`config.mk`:
```
export PLATFORM = asap7
export DESIGN_NAME = pipe_stage_ctrl_flat
export DESIGN_NICKNAME = d
export VERILOG_FILES = /design/src/rtl/pipe_stage_ctrl_if.sv /design/src/rtl/pipe_stage_ctrl.sv /design/src/flat_wrapper.sv
export SDC_FILE = /design/constraint.sdc
export NUM_CORES = 1
export LEC_CHECK = 0
export BUFFER_PORTS_ARGS = -buffer_cell BUFx4_ASAP7_75t_R
export CAP_MARGIN = 20
export CORE_MARGIN = 0.5
export CORE_UTILIZATION = 25
export CORNER = WC
export CTS_CLUSTER_DIAMETER = 8
export CTS_CLUSTER_SIZE = 14
export DETAILED_ROUTE_END_ITERATION = 16
export GPL_TIMING_DRIVEN = 0
export SLEW_MARGIN = 20
export SYNTH_ARGS = -nofsm -noshare
export SYNTH_HDL_FRONTEND = slang
export SYNTH_SLANG_ARGS = --single-unit
```
`constraint.sdc`:
```
# times in ps, capacitances in fF
create_clock -name clk -period 1853 [get_ports clk]
set_input_delay 370.6 -clock clk [delete_from_list [all_inputs] [get_ports clk]]
set_output_delay 370.6 -clock clk [all_outputs]
set_load 0.5 [all_outputs]
```
`src/rtl/pipe_stage_ctrl_if.sv`:
```
// Bundle between the hazard/fetch/decode side (master) and the pipeline register block (slave).
// Carries stall/flush/redirect controls, decode operands in, and registered D/E-stage state out.
interface pipe_stage_ctrl_if #(
    parameter int XLEN = 32
);
    logic            stallf;
    logic            stalld;
    logic            flushe;
    logic            pcsrc_d;
    logic [XLEN-1:0] pc_branch_d;
    logic [31:0]     instr_f;
    logic [XLEN-1:0] pc_f;
    logic [31:0]     instr_d;
    logic [XLEN-1:0] pc_plus4_d;
    logic            valid_d;
    logic [7:0]      ctrl_d;
    logic [XLEN-1:0] rd1_d;
    logic [XLEN-1:0] rd2_d;
    logic [XLEN-1:0] signimm_d;
    logic [4:0]      rs_d;
    logic [4:0]      rt_d;
    logic [4:0]      rd_d;
    logic            reg_write_e;
    logic            memtoreg_e;
    logic            memwrite_e;
    logic            alusrc_e;
    logic            regdst_e;
    logic [2:0]      alu_ctrl_e;
    logic [XLEN-1:0] rd1_e;
    logic [XLEN-1:0] rd2_e;
    logic [XLEN-1:0] signimm_e;
    logic [4:0]      rs_e;
    logic [4:0]      rt_e;
    logic [4:0]      rd_e;
    logic            valid_e;
    logic [31:0]     stall_cnt;
    logic [31:0]     flush_cnt;

    modport master (
        output stallf, stalld, flushe, pcsrc_d, pc_branch_d, instr_f,
               ctrl_d, rd1_d, rd2_d, signimm_d, rs_d, rt_d, rd_d,
        input  pc_f, instr_d, pc_plus4_d, valid_d,
               reg_write_e, memtoreg_e, memwrite_e, alusrc_e, regdst_e, alu_ctrl_e,
               rd1_e, rd2_e, signimm_e, rs_e, rt_e, rd_e, valid_e,
               stall_cnt, flush_cnt
    );

    modport slave (
        input  stallf, stalld, flushe, pcsrc_d, pc_branch_d, instr_f,
               ctrl_d, rd1_d, rd2_d, signimm_d, rs_d, rt_d, rd_d,
        output pc_f, instr_d, pc_plus4_d, valid_d,
               reg_write_e, memtoreg_e, memwrite_e, alusrc_e, regdst_e, alu_ctrl_e,
               rd1_e, rd2_e, signimm_e, rs_e, rt_e, rd_e, valid_e,
               stall_cnt, flush_cnt
    );
endinterface

```
`src/rtl/pipe_stage_ctrl.sv`:
```
// PC, IF/ID and ID/EX registers; all outputs registered, stall/flush/redirect act at the next edge, no backpressure beyond holding.
// Define PIPE_PERF_CNT_EN to build saturating stall/flush event counters; otherwise they read constant 0.
module pipe_stage_ctrl #(
    parameter int              XLEN     = 32,
    parameter logic [XLEN-1:0] RESET_PC = '0
) (
    input  logic           clk,
    input  logic           rst,
    pipe_stage_ctrl_if.slave bus
);
    typedef struct packed {
        logic [7:0]      ctrl;
        logic [XLEN-1:0] rd1;
        logic [XLEN-1:0] rd2;
        logic [XLEN-1:0] imm;
        logic [4:0]      rs;
        logic [4:0]      rt;
        logic [4:0]      rd;
        logic            valid;
    } idex_t;

    logic [XLEN-1:0] pc_q;
    logic [31:0]     instr_d_q;
    logic [XLEN-1:0] pc_plus4_d_q;
    logic            valid_d_q;
    idex_t           idex_q;
    logic [XLEN-1:0] pc_plus4;

    assign pc_plus4 = pc_q + XLEN'(4);

    // stallf outranks a redirect: the fetch slot is frozen regardless
    always_ff @(posedge clk or posedge rst) begin
        if (rst) begin
            pc_q <= RESET_PC;
        end else if (!bus.stallf) begin
            pc_q <= bus.pcsrc_d ? bus.pc_branch_d : pc_plus4;
        end
    end

    // A stalled branch resolves on stale operands, so stalld masks pcsrc_d
    always_ff @(posedge clk or posedge rst) begin
        if (rst) begin
            instr_d_q    <= '0;
            pc_plus4_d_q <= '0;
            valid_d_q    <= 1'b0;
        end else if (!bus.stalld) begin
            if (bus.pcsrc_d) begin
                instr_d_q    <= '0;
                pc_plus4_d_q <= '0;
                valid_d_q    <= 1'b0;
            end else begin
                instr_d_q    <= bus.instr_f;
                pc_plus4_d_q <= pc_plus4;
                valid_d_q    <= 1'b1;
            end
        end
    end

    // All-zero bubble: rs/rt of 0 cannot match forwarding compares, no write enables
    always_ff @(posedge clk or posedge rst) begin
        if (rst) begin
            idex_q <= '0;
        end else if (bus.flushe) begin
            idex_q <= '0;
        end else begin
            idex_q <= '{ctrl: bus.ctrl_d, rd1: bus.rd1_d, rd2: bus.rd2_d, imm: bus.signimm_d,
                        rs: bus.rs_d, rt: bus.rt_d, rd: bus.rd_d, valid: valid_d_q};
        end
    end

    assign bus.pc_f        = pc_q;
    assign bus.instr_d     = instr_d_q;
    assign bus.pc_plus4_d  = pc_plus4_d_q;
    assign bus.valid_d     = valid_d_q;
    assign bus.reg_write_e = idex_q.ctrl[7];
    assign bus.memtoreg_e  = idex_q.ctrl[6];
    assign bus.memwrite_e  = idex_q.ctrl[5];
    assign bus.alusrc_e    = idex_q.ctrl[4];
    assign bus.regdst_e    = idex_q.ctrl[3];
    assign bus.alu_ctrl_e  = idex_q.ctrl[2:0];
    assign bus.rd1_e       = idex_q.rd1;
    assign bus.rd2_e       = idex_q.rd2;
    assign bus.signimm_e   = idex_q.imm;
    assign bus.rs_e        = idex_q.rs;
    assign bus.rt_e        = idex_q.rt;
    assign bus.rd_e        = idex_q.rd;
    assign bus.valid_e     = idex_q.valid;

`ifdef PIPE_PERF_CNT_EN
    logic [31:0] stall_cnt_q;
    logic [31:0] flush_cnt_q;
    logic        flush_evt;

    // flushe and an accepted redirect in the same cycle count once
    assign flush_evt = bus.flushe | (bus.pcsrc_d & ~bus.stalld);

    always_ff @(posedge clk or posedge rst) begin
        if (rst) begin
            stall_cnt_q <= '0;
            flush_cnt_q <= '0;
        end else begin
            if (bus.stalld && stall_cnt_q != 32'hFFFF_FFFF) begin
                stall_cnt_q <= stall_cnt_q + 32'd1;
            end
            if (flush_evt && flush_cnt_q != 32'hFFFF_FFFF) begin
                flush_cnt_q <= flush_cnt_q + 32'd1;
            end
        end
    end

    assign bus.stall_cnt = stall_cnt_q;
    assign bus.flush_cnt = flush_cnt_q;
`else
    assign bus.stall_cnt = '0;
    assign bus.flush_cnt = '0;
`endif
endmodule

```
`src/flat_wrapper.sv`:
```
// flat-port wrapper written by rule: the top's interface ports become plain ports
module pipe_stage_ctrl_flat 
#(
    parameter int              XLEN     = 32,
    parameter logic [XLEN-1:0] RESET_PC = '0
)
  (clk, rst, bus_stallf, bus_stalld, bus_flushe, bus_pcsrc_d, bus_pc_branch_d, bus_instr_f, bus_ctrl_d, bus_rd1_d, bus_rd2_d, bus_signimm_d, bus_rs_d, bus_rt_d, bus_rd_d, bus_pc_f, bus_instr_d, bus_pc_plus4_d, bus_valid_d, bus_reg_write_e, bus_memtoreg_e, bus_memwrite_e, bus_alusrc_e, bus_regdst_e, bus_alu_ctrl_e, bus_rd1_e, bus_rd2_e, bus_signimm_e, bus_rs_e, bus_rt_e, bus_rd_e, bus_valid_e, bus_stall_cnt, bus_flush_cnt);
  pipe_stage_ctrl_if #(.XLEN(XLEN)) bus_i ();
  input  logic clk;
  input  logic rst;
  input wire logic [$bits(bus_i.stallf)-1:0] bus_stallf;
  input wire logic [$bits(bus_i.stalld)-1:0] bus_stalld;
  input wire logic [$bits(bus_i.flushe)-1:0] bus_flushe;
  input wire logic [$bits(bus_i.pcsrc_d)-1:0] bus_pcsrc_d;
  input wire logic [$bits(bus_i.pc_branch_d)-1:0] bus_pc_branch_d;
  input wire logic [$bits(bus_i.instr_f)-1:0] bus_instr_f;
  input wire logic [$bits(bus_i.ctrl_d)-1:0] bus_ctrl_d;
  input wire logic [$bits(bus_i.rd1_d)-1:0] bus_rd1_d;
  input wire logic [$bits(bus_i.rd2_d)-1:0] bus_rd2_d;
  input wire logic [$bits(bus_i.signimm_d)-1:0] bus_signimm_d;
  input wire logic [$bits(bus_i.rs_d)-1:0] bus_rs_d;
  input wire logic [$bits(bus_i.rt_d)-1:0] bus_rt_d;
  input wire logic [$bits(bus_i.rd_d)-1:0] bus_rd_d;
  output wire logic [$bits(bus_i.pc_f)-1:0] bus_pc_f;
  output wire logic [$bits(bus_i.instr_d)-1:0] bus_instr_d;
  output wire logic [$bits(bus_i.pc_plus4_d)-1:0] bus_pc_plus4_d;
  output wire logic [$bits(bus_i.valid_d)-1:0] bus_valid_d;
  output wire logic [$bits(bus_i.reg_write_e)-1:0] bus_reg_write_e;
  output wire logic [$bits(bus_i.memtoreg_e)-1:0] bus_memtoreg_e;
  output wire logic [$bits(bus_i.memwrite_e)-1:0] bus_memwrite_e;
  output wire logic [$bits(bus_i.alusrc_e)-1:0] bus_alusrc_e;
  output wire logic [$bits(bus_i.regdst_e)-1:0] bus_regdst_e;
  output wire logic [$bits(bus_i.alu_ctrl_e)-1:0] bus_alu_ctrl_e;
  output wire logic [$bits(bus_i.rd1_e)-1:0] bus_rd1_e;
  output wire logic [$bits(bus_i.rd2_e)-1:0] bus_rd2_e;
  output wire logic [$bits(bus_i.signimm_e)-1:0] bus_signimm_e;
  output wire logic [$bits(bus_i.rs_e)-1:0] bus_rs_e;
  output wire logic [$bits(bus_i.rt_e)-1:0] bus_rt_e;
  output wire logic [$bits(bus_i.rd_e)-1:0] bus_rd_e;
  output wire logic [$bits(bus_i.valid_e)-1:0] bus_valid_e;
  output wire logic [$bits(bus_i.stall_cnt)-1:0] bus_stall_cnt;
  output wire logic [$bits(bus_i.flush_cnt)-1:0] bus_flush_cnt;
  assign bus_i.stallf = bus_stallf;
  assign bus_i.stalld = bus_stalld;
  assign bus_i.flushe = bus_flushe;
  assign bus_i.pcsrc_d = bus_pcsrc_d;
  assign bus_i.pc_branch_d = bus_pc_branch_d;
  assign bus_i.instr_f = bus_instr_f;
  assign bus_i.ctrl_d = bus_ctrl_d;
  assign bus_i.rd1_d = bus_rd1_d;
  assign bus_i.rd2_d = bus_rd2_d;
  assign bus_i.signimm_d = bus_signimm_d;
  assign bus_i.rs_d = bus_rs_d;
  assign bus_i.rt_d = bus_rt_d;
  assign bus_i.rd_d = bus_rd_d;
  assign bus_pc_f = bus_i.pc_f;
  assign bus_instr_d = bus_i.instr_d;
  assign bus_pc_plus4_d = bus_i.pc_plus4_d;
  assign bus_valid_d = bus_i.valid_d;
  assign bus_reg_write_e = bus_i.reg_write_e;
  assign bus_memtoreg_e = bus_i.memtoreg_e;
  assign bus_memwrite_e = bus_i.memwrite_e;
  assign bus_alusrc_e = bus_i.alusrc_e;
  assign bus_regdst_e = bus_i.regdst_e;
  assign bus_alu_ctrl_e = bus_i.alu_ctrl_e;
  assign bus_rd1_e = bus_i.rd1_e;
  assign bus_rd2_e = bus_i.rd2_e;
  assign bus_signimm_e = bus_i.signimm_e;
  assign bus_rs_e = bus_i.rs_e;
  assign bus_rt_e = bus_i.rt_e;
  assign bus_rd_e = bus_i.rd_e;
  assign bus_valid_e = bus_i.valid_e;
  assign bus_stall_cnt = bus_i.stall_cnt;
  assign bus_flush_cnt = bus_i.flush_cnt;
  pipe_stage_ctrl #(.XLEN(XLEN), .RESET_PC(RESET_PC)) u_core (.clk(clk), .rst(rst), .bus(bus_i));
endmodule
```
Yosys cells after proc, flatten, opt, wreduce, memory -nomap -nowiden
Index checks and enable logic that the tools add are counted.
{"block": "classes", "shift": 0, "magnitude_cmp": 0, "reduce_logical": 0, "div": 0, "multipliers": 0, "add_sub_neg": 1, "muxes": 5, "n_bitwise": 0, "eq_ne": 0}
{"operator": "2-to-1 mux 120 bit", "count": 1}
{"operator": "2-to-1 mux 32 bit", "count": 3}
{"operator": "adder 32 x 3 -> 32 bit (second input constant)", "count": 1}
{"operator": "2-to-1 mux 1 bit", "count": 1}
{"block": "totals", "latchBits": 0, "input_bits": 189, "output_inout_bits": 281, "ram_bits": 0, "rom_bits": 0, "wordCells": 18, "reg_bits": 217, "memories": 0}

Depth between registers and ports, before layout
Gate-level depths: netlist of the first run.
{"block": "logic_depth", "word_depth": 2, "depth_mapped": 8, "ltp_nobuf": 4}

Worst setup path before layout of the first run
Ideal clock, no wire load.
{"block": "synth_path", "path_type": "input port to flip-flop", "from": "input port bus_pcsrc_d", "to": "register u_core.pc_q[17] (netlist: u_core.bus.pc_f[17])", "path_slack_ps": 1176.6, "n_path_buf": 3, "t_arrival_ps": 635.4, "required_time_ps": 1811.9, "path_stages": 6, "setup_time_ps": 41.1, "path_cell_list": "BUFx2 > INVx1 > BUFx2 > BUFx2 > OAI22x1 > AOI22x1"}
{"block": "synth_via", "elab_chain_cells": 1}
{"item": "from (decl)", "line_no": "flat_wrapper.sv:14", "rtl": "input wire logic [$bits(bus_i.pcsrc_d)-1:0] bus_pcsrc_d;"}
{"item": "2-to-1 mux 32 bit", "line_no": "pipe_stage_ctrl.sv:36", "rtl": "pc_q <= bus.pcsrc_d ? bus.pc_branch_d : pc_plus4;"}
{"item": "to (signal assigned)", "line_no": "pipe_stage_ctrl.sv:36"}
{"item": "to (decl)", "line_no": "pipe_stage_ctrl.sv:22", "rtl": "logic [XLEN-1:0] pc_q;"}
No other way between the ends.
A chain may end at the register's enable or synchronous reset.

Worst setup path in the final report of the first run
{"block": "layout_path", "from": "register u_core.pc_q[18] (netlist: u_core.bus.pc_f[18])", "to": "output port bus_pc_f[18]"}
{"item": "to (decl)", "line_no": "flat_wrapper.sv:24", "rtl": "output wire logic [$bits(bus_i.pc_f)-1:0] bus_pc_f;"}
No word-level cell between the ends.

==> flow_summary.yaml, run 1 <==
critical_path:
  arrival_ps: 355
  worstSetupPathType: "flip-flop to output pin"
  path_cells: "BUFx2 -> INVx1 -> BUFx4"
  required_ps: 1482
  endpoint_kind: "output pin"
  max_stage_delay_ps: 84
  slowest_stage: "DFFASRHQNx1"
  start_kind: "flip-flop"
  crit_fanout: 9
  reg2reg_slack_ps: 1328
die:
  row_count: 88
  dieHeight_um: 25.0
  fp.dieW_um: 25.0
  start_util_pct: 25.4
  ioPinCount: 470
  core_area_sq_um: 570
  fp.dieArea_sq_um: 627
synth:
  synthCells: 983
  syn_avg_cell_area_sq_um: 0.147
  yosysSeqAreaShare_pct: 56.9
  synth_area_leaders: "DFFASRHQNx1 57%, AND2x2 8.0%, BUFx2 7.2%"
  yosysTopAreaCell: "DFFASRHQNx1"
  ys_seq_elements: 217
  ys.warnings.count: 1
  yosysUniqueCellTypes: 33
  netlist.area_leader.share_pct: 56.9
  syn_area_sq_um: 145
cts:
  path_clk_slew_ps: 19
  max-clock-path-buffers: 3
  postCtsSetupBuffers: 0
  cts_tree: "done"
  htree_num_levels: 1
  clock_sinks: 217
  cts_root_buffer: "BUFx8"
  ctsHoldBuffers: 0
  post_cts_resized: 0
  numCtsBuffers: 24
  clk_latency_ps: 133
sta:
  min_period_ps: 726
  tightestPinTransition_ps: 110
  holdWs_ps: 82.2
  finClkSkew_ps: 14.3
  setup_viol_count_final: 0
  slew_violations: 0
  finalHoldViolCount: 0
  final_min_period_over_clock_period_pct: 39.2
  relSlewSlack_pct: 65.7
  fin_setup_tns_ps: 0
  fin_ws_ps: 1127
  fmax_mhz: 1380
  rsz0062_at_grt: "no"
global_routing:
  grt_pass1_vias: 10500
  grt_pass1_wl_um: 5920
  grt.overflow.total: 0
  grtUsageTotal_pct: 7.56
  grt_max_degree: 32
power:
  leakage_nw: 2400
  pwr_density_cell_mw_per_mm2: 1330
  vdd_drop_max_v: 0.000531
run:
  drv_cap: 0
place:
  place.gp.congestion: 0.576
  port-buffer-count: 404
  dpl_worst_slack_ps: 1109
  dp_cells: 1850
  hpwlAfterDp_um: 3230
finish:
  fin_nets: 1889
  area_growth_pct: 49.2
  antenna_cells: 0
  layout-drive-gt1-share_pct: 46.9
  instances_no_fill: 1889
  n_fill_cell: 2683
routing:
  wl_m4_um: 601
  vias: 11100
  antenna_left: 0
  dr.pass1.iters: 5
  routed_wl_um: 4040
  drc: 0
  wl_m2_um: 1410
  drtIter0Drc: 179
  wl_m3_um: 1780
  wl_per_cell_um: 2.14
  vias_per_cell: 5.87
hold_path:
  min_path_type: "flip-flop to flip-flop"
run_status:
  outcome: "finished clean"
## critical path: cells and delay by family, from the launching register on
family	cells	cell delay, ps
buf+inv	3	140
flops	1	84
## final timing paths
check | startpoint | endpoint | cells after the start
max in group asynchronous | rst | u_core.bus.signimm_e[2]$_DFF_PP0_ | 6
worst min-delay path | u_core.bus.pc_plus4_d[30]$_DFFE_PP0N_ | u_core.bus.pc_plus4_d[30]$_DFFE_PP0N_ | 1
min in group asynchronous | rst | u_core.bus.instr_d[13]$_DFFE_PP0N_ | 2
worst max-delay path | u_core.bus.pc_f[18]$_DFFE_PP0N_ | bus_pc_f[18] | 3
worst min register to register | u_core.bus.pc_plus4_d[30]$_DFFE_PP0N_ | u_core.bus.pc_plus4_d[30]$_DFFE_PP0N_ | 1
worst max register to register | u_core.bus.pc_f[7]$_DFFE_PP0N_ | u_core.bus.pc_plus4_d[22]$_DFFE_PP0N_ | 8
## placed cells by master, fill, tap and decap left out, types with 15 or more instances in the layout
cell type / synthesis / routed
BUFx2: 143 / 145
OAI21x1: 33 / 33
TIEHIx1: 1 / 217
INVx1: 222 / 221
BUFx4: 0 / 404
OR3x1: 23 / 23
AO32x1: 24 / 24
BUFx16f: 0 / 29
DFFASRHQNx1: 217 / 217
AO22x1: 36 / 36
TIELOx1: 1 / 64
OR2x2: 21 / 21
OA22x2: 15 / 15
AND2x2: 132 / 132
OR4x1: 17 / 17
## through the flow
stage / cell area (sq um) / total power [mW] / util, %
global placement: 203 / 0.163 / 35.6
floorplan: 157 / 0.132 / -
global route: 216 / 0.298 / 37.9
detailed placement: 206 / 0.164 / 36.1
CTS: 216 / 0.289 / 37.9
finish: 216 / 0.287 / 37.9
## registers in the layout, indices dropped and copies added, names as in the netlist, 3 cells and up
register and flops:
u_core.bus.instr_d 32, u_core.bus.pc_f 32, u_core.bus.pc_plus4_d 32, u_core.bus.rd1_e 32
u_core.bus.rd2_e 32, u_core.bus.signimm_e 32, u_core.bus.rd_e 5, u_core.bus.rs_e 5
u_core.bus.rt_e 5, u_core.bus.alu_ctrl_e 3
## Yosys cell counts (all sizes together)
| master | instances |
|---|---|
| AO22 | 36 |
| TIELO | 1 |
| OAI21 | 33 |
| DFFASRHQN | 217 |
| OR5 | 6 |
| BUF | 154 |
| AO32 | 24 |
| NAND2 | 13 |
| XNOR2 | 3 |
| OR2 | 21 |
| AND3 | 8 |
| XOR2 | 1 |
| OAI22 | 2 |
| OA211 | 12 |
| OR3 | 23 |
| NAND3 | 3 |
| AOI21 | 3 |
| INV | 222 |
| OA222 | 4 |
| NOR3 | 1 |
| OA31 | 1 |
| NOR2 | 3 |
| AO21 | 13 |
| OA21 | 8 |
| AND2 | 132 |
| OR4 | 17 |
| AOI22 | 6 |
| OA22 | 15 |
| TIEHI | 1 |
## layout make-up
| class | count | area [sq um] | area share (%) |
|---|---|---|---|
| buffer | 154 | 11.9 | 5.51 |
| clock buffer | 29 | 8.14 | 3.77 |
| clock inverter | 10 | 1.91 | 0.886 |
| inverter | 222 | 9.75 | 4.52 |
| multi-input combinational | 388 | 40.6 | 18.8 |
| sequential | 217 | 82.3 | 38.1 |
| tap | 176 | 5.13 | 2.38 |
| tie | 281 | 12.3 | 5.70 |
| timing repair buffer | 412 | 43.7 | 20.3 |
## cell families after synthesis
kind of cell	count (synthesis)	share of synthesized area, %
flip-flops	217	56.9
XOR/XNOR	4	0.444
AND/OR/NAND/NOR	227	14.2
AO/OA/AOI/OAI	157	13.4
buffers and inverters	376	14.9
other	2	0.0605
## power breakdown
group          internal, mW  switching (mW)  total (mW)
clock                0.0753          0.0485       0.124
sequential           0.0902         0.00574      0.0964
combinational        0.0390          0.0254      0.0662
## per-layer routing
layer,vias up,GRT usage (%),share of wire [%]
M1,4111,-,-
M2,5871,16.8,35
M3,863,14.4,44
M4,251,3.39,15
M5,0,2.62,6.1
M6,0,0,0
M7,-,0,0
(Power assumes the default switching activity.)
==> run 2, diff against run 1 <==
==> constraint.sdc (replaced) <==
# times in ps, capacitances in fF
create_clock -name clk -period 620 [get_ports clk]
set_input_delay 124 -clock clk [delete_from_list [all_inputs] [get_ports clk]]
set_output_delay 124 -clock clk [all_outputs]
set_load 0.5 [all_outputs]
==> run 2 against run 1 <==
  * Clock skew is 2.6 ps lower
  * Critical path type is now flip-flop to flip-flop
  * Total power grew to 3.0 times the previous value
  * Via count is 0.59% higher
  * Largest power group unchanged
  * Wire length is 1.3% higher
==> flow_summary.yaml, run 2 (same netlist as run 1, synthesis figures left out) <==
run_status:
  outcome: "finished clean"
sta:
  finClkSkew_ps: 11.8
  tightestPinTransition_ps: 150
  setup_viol_count_final: 0
  slew_violations: 0
  relSlewSlack_pct: 53.0
  holdWs_ps: 10.5
  fin_setup_tns_ps: 0
  min_period_ps: 531
  final_min_period_over_clock_period_pct: 85.6
  fin_ws_ps: 89.3
  rsz0062_at_grt: "no"
  fmax_mhz: 1880
  finalHoldViolCount: 0
finish:
  layout-drive-gt1-share_pct: 46.7
  post-route-util_pct: 37.7
  final_area_sq_um: 215
  area_growth_pct: 48.5
  antenna_cells: 0
  fin_nets: 1885
  final_cell_mix: "404 x BUFx4, 221 x INVx1, 217 x DFFASRHQNx1, 217 x TIEHIx1, 144 x BUFx2"
  final_common_cell: "BUFx4"
  instances_no_fill: 1883
critical_path:
  worstReg2RegStart: "u_core.bus.pc_f[7]$_DFFE_PP0N_"
  arrival_ps: 630
  endpoint_kind: "flip-flop"
  critPathCapture: "u_core.bus.pc_plus4_d[22]$_DFFE_PP0N_"
  r2r_end: "u_core.bus.pc_plus4_d[22]$_DFFE_PP0N_"
  start_kind: "flip-flop"
  reg2reg_slack_ps: 89
  critical_path.startpoint: "u_core.bus.pc_f[7]$_DFFE_PP0N_"
  required_ps: 719
  worstSetupPathType: "flip-flop to flip-flop"
  reg2reg_depth: 8
  crit_fanout: 10
global_routing:
  grt_use_m4_pct: 3.26
  grt.overflow.total: 0
  grt_max_degree: 69
  grtUsageTotal_pct: 7.71
  m3_usage_pct: 14.8
  global_route.usage.m2_pct: 17.7
  grt_pass1_wl_um: 6050
  gr-max-usage-layer: "M2"
  grt_pass1_vias: 10600
routing:
  vias: 11200
  routed_wl_um: 4090
  antenna_left: 0
  dr.pass1.iters: 3
  wl_per_cell_um: 2.17
  vias_per_cell: 5.93
  drtIter0Drc: 150
  drc: 0
cts:
  path_clk_slew_ps: 19
  cts_tree: "done"
  ctsHoldBuffers: 0
  clock_sinks: 217
  post_cts_resized: 0
  numCtsBuffers: 25
  htree_num_levels: 1
  postCtsSetupBuffers: 0
  clk_latency_ps: 133
  max-clock-path-buffers: 3
  cts_root_buffer: "BUFx8"
die:
  dieHeight_um: 25.0
  row_count: 88
  start_util_pct: 25.4
  core_area_sq_um: 570
  ioPinCount: 470
  fp.dieW_um: 25.0
  fp.dieArea_sq_um: 627
place:
  port-buffer-count: 404
  place.gp.congestion: 0.584
  dpl_worst_slack_ps: 100
  hpwlAfterDp_um: 3240
  place_area_sq_um: 205
  dp_cells: 1845
power:
  clkPwrFrac_pct: 43.8
  internal_power_mw: 0.613
  power_mw: 0.855
  leakage_nw: 2380
  pwr_density_cell_mw_per_mm2: 3980
  vdd_drop_max_v: 0.00149
  switching_share_pct: 28.0
  seqPwrFrac_pct: 33.6
  combPwrFrac_pct: 22.6
  power_switching_mw: 0.239
hold_path:
  min_path_type: "primary input to flip-flop"
run:
  drv_cap: 0
-- run 2: changes by cell type in the layout (fill, tap and decap cells not counted) --
cell,before,now
BUFx2,145,144
CKINVDCx8,0,1
INVx8,0,1
BUFx16f,29,22
BUFx24,0,3
BUFx8,3,4
INVx11,0,1
INVx5,3,2
BUFx12f,2,1
INVx3,2,0
CKINVDCx6p67,2,1
-- run 2: critical path: stages (launching register included) --
cell         delay, ps
DFFASRHQNx1        127
OR3x1               58
BUFx3               41
OR5x1               80
BUFx6f              37
BUFx3               49
OAI21x1             31
AO32x1              39
BUFx2               27
-- run 2: layout make-up --
class | instances | area [sq um]
fill | 2682 | 355
sequential | 217 | 82.3
timing repair buffer | 407 | 42.5
multi-input combinational | 388 | 40.6
tie | 281 | 12.3
buffer | 154 | 11.9
inverter | 222 | 9.86
clock buffer | 29 | 8.24
tap | 176 | 5.13
clock inverter | 9 | 1.87
-- run 2: how the worst min path moves through the flow --
stage,start,end,slack (ps),cells after the start
2_1_floorplan,u_core.bus.pc_plus4_d[30]$_DFFE_PP0N_,u_core.bus.pc_plus4_d[30]$_DFFE_PP0N_,78,1
3_3_place_gp,u_core.bus.pc_plus4_d[30]$_DFFE_PP0N_,u_core.bus.pc_plus4_d[30]$_DFFE_PP0N_,81,1
3_5_place_dp,u_core.bus.pc_plus4_d[30]$_DFFE_PP0N_,u_core.bus.pc_plus4_d[30]$_DFFE_PP0N_,81,1
4_1_cts,bus_flushe,u_core.bus.valid_e$_DFF_PP0_,6,2
5_1_grt,bus_flushe,u_core.bus.valid_e$_DFF_PP0_,0.8,2
6_report,bus_flushe,u_core.bus.valid_e$_DFF_PP0_,11,2
-- run 2: power by group through the flow --
stage | Combinational (mW) | Sequential (mW) | Clock (mW)
final | 0.193 | 0.287 | 0.375
after global routing | 0.204 | 0.289 | 0.395
after CTS | 0.194 | 0.288 | 0.382
after detailed placement | 0.193 | 0.292 | 0
after global placement | 0.190 | 0.292 | 0
after floorplan | 0.102 | 0.289 | 0
-- run 2: routing by layer --
metal	share of wire (%)	wire, um
M2	36	1480
M3	44	1800
M4	14	589
M5	5.4	221
M6	0	0
M7	0	0
==> run 3, diff against run 2 <==
==> constraint.sdc (replaced) <==
# times in ps, capacitances in fF
create_clock -name clk -period 502 [get_ports clk]
set_input_delay 100.4 -clock clk [delete_from_list [all_inputs] [get_ports clk]]
set_output_delay 100.4 -clock clk [all_outputs]
set_load 0.5 [all_outputs]
==> run 3 against run 2 <==
  * Clock skew hardly changed
  * Sequential power up 23%
  * Largest power group unchanged
  * Sequential share of layout area decreased by 1.7 points
  * Global-route usage up 0.11 points
  * Critical path depth down 2
  * Design area is 4.7% higher
  * Non-clock buffer count grew 137
  * Largest cell class unchanged
  * Combinational power grew 34%
  * Flip-flop and latch count unchanged
  * Critical endpoint is now u_core.bus.pc_f[30]$_DFFE_PP0N_
==> flow_summary.yaml, run 3 (same netlist as run 1, synthesis figures left out) <==
routing:
  vias: 11800
  antenna_left: 0
  dr.pass1.iters: 3
  drtIter0Drc: 157
  vias_per_cell: 5.85
  routed_wl_um: 4190
  wl_per_cell_um: 2.07
  drc: 0
sta:
  final_min_period_over_clock_period_pct: 98.0
  fin_ws_ps: 9.99
  fmax_mhz: 2030
  slew_violations: 0
  setup_viol_count_final: 0
  tightestPinTransition_ps: 165
  finClkSkew_ps: 11.8
  min_period_ps: 492
  rsz0062_at_grt: "no"
  relSlewSlack_pct: 48.3
  finalHoldViolCount: 0
hold_path:
  min_path_type: "primary input to flip-flop"
finish:
  final_common_cell: "BUFx4"
  area_growth_pct: 55.5
  final_cell_mix: "404 x BUFx4, 281 x BUFx2, 221 x INVx1"
  final_area_sq_um: 225
  n_fill_cell: 2630
  instances_no_fill: 2020
  layout-drive-gt1-share_pct: 50.7
  fin_nets: 2022
  antenna_cells: 0
  post-route-util_pct: 39.4
power:
  switching_share_pct: 28.0
  power_mw: 1.07
  power_switching_mw: 0.300
  vdd_drop_max_v: 0.00184
  combPwrFrac_pct: 24.1
  clkPwrFrac_pct: 43.1
  pwr_density_cell_mw_per_mm2: 4770
  seqPwrFrac_pct: 32.8
  leakage_nw: 2510
  internal_power_mw: 0.770
global_routing:
  grt_max_degree: 69
  grtUsageTotal_pct: 7.82
  grt_pass1_vias: 11200
  grt_pass1_wl_um: 6170
  grt.overflow.total: 0
place:
  port-buffer-count: 404
  hpwlAfterDp_um: 3240
  dpl_worst_slack_ps: -17.8
  dp_cells: 1845
  place_area_sq_um: 205
  place.gp.congestion: 0.584
die:
  start_util_pct: 25.4
  ioPinCount: 470
  row_count: 88
  fp.dieW_um: 25.0
  fp.dieArea_sq_um: 627
  core_area_sq_um: 570
  dieHeight_um: 25.0
critical_path:
  arrival_ps: 614
  required_ps: 624
  crit_fanout: 8
  worstSetupPathType: "flip-flop to flip-flop"
  start_kind: "flip-flop"
  endpoint_kind: "flip-flop"
cts:
  cts_root_buffer: "BUFx8"
  numCtsBuffers: 25
  clk_latency_ps: 133
  htree_num_levels: 1
  max-clock-path-buffers: 3
  cts_tree: "done"
  clock_sinks: 217
  path_clk_slew_ps: 18
run_status:
  outcome: "finished clean"
run:
  drv_cap: 0
==> run 3: cell count changes in the layout (fill, tap and decap cells not counted), sizes merged <==
cell	before	now
BUF	590	727
==> run 3: worst paths after layout <==
path	startpoint	endpoint	slack, ps	cells after the start
min in group asynchronous	rst	u_core.bus.rt_e[4]$_DFF_PP0_	22	3
min reg2reg	u_core.bus.pc_plus4_d[30]$_DFFE_PP0N_	u_core.bus.pc_plus4_d[30]$_DFFE_PP0N_	84	1
min	bus_rd2_d[29]	u_core.bus.rd2_e[29]$_DFF_PP0_	9	2
max	u_core.bus.pc_f[20]$_DFFE_PP0N_	u_core.bus.pc_f[30]$_DFFE_PP0N_	10	6
max reg2reg	u_core.bus.pc_f[20]$_DFFE_PP0N_	u_core.bus.pc_f[30]$_DFFE_PP0N_	10	6
max in group asynchronous	rst	u_core.bus.instr_d[28]$_DFFE_PP0N_	273	5
==> run 3: power by group through the flow <==
stage / registers (mW) / logic (mW) / clock network, mW
final: 0.352 / 0.258 / 0.462
after global routing: 0.354 / 0.273 / 0.487
after CTS: 0.353 / 0.254 / 0.471
after detailed placement: 0.360 / 0.238 / 0
after global placement: 0.361 / 0.234 / 0
after floorplan: 0.357 / 0.126 / 0
==> run 3: what timing repair did <==
item | CTS | global route
hold endpoints to repair | 123 | 37
setup buffers | 6 | 2
gates resized for setup | 1 | 1
pin swaps | 0 | 1
endpoints found under the setup margin | 22 | 7
hold buffers | 92 | 37
==> run 3: per-layer routing <==
metal / vias to the layer above / track usage, % / routed length, um
M3: 934 / 15.3 / 1910
M5: 0 / 1.92 / 197
M6: 0 / 0 / 0
M4: 240 / 3.12 / 577
M7: - / 0 / 0
M1: 4375 / - / -
M2: 6261 / 18.0 / 1510
==> run 3: metrics by stage <==
step	TNS (ps)	hold WS, ps
floorplan	0	78.0
global placement	-19830	81.4
detailed placement	-90.2	81.1
CTS	0	0.186
global route	0	0.0409
finish	0	8.98
==> run 3: worst max-delay path, stage by stage (launching register included) <==
cell and delay, ps:
DFFASRHQNx1 121, OR4x1 102, OR5x1 81, BUFx2 46, OR3x1 47, OA211x2 53, BUFx2 30
==> run 3: area by class of cell <==
cell class	count	area, sq um	area share [%]
Sequential cell	217	82.3	36.6
Clock buffer	29	8.24	3.67
Tap cell	176	5.13	2.28
Buffer	154	11.9	5.30
Tie cell	281	12.3	5.47
Inverter	222	9.86	4.39
Multi-Input combinational cell	388	40.6	18.1
Clock inverter	9	1.87	0.831
Timing Repair Buffer	544	52.5	23.4
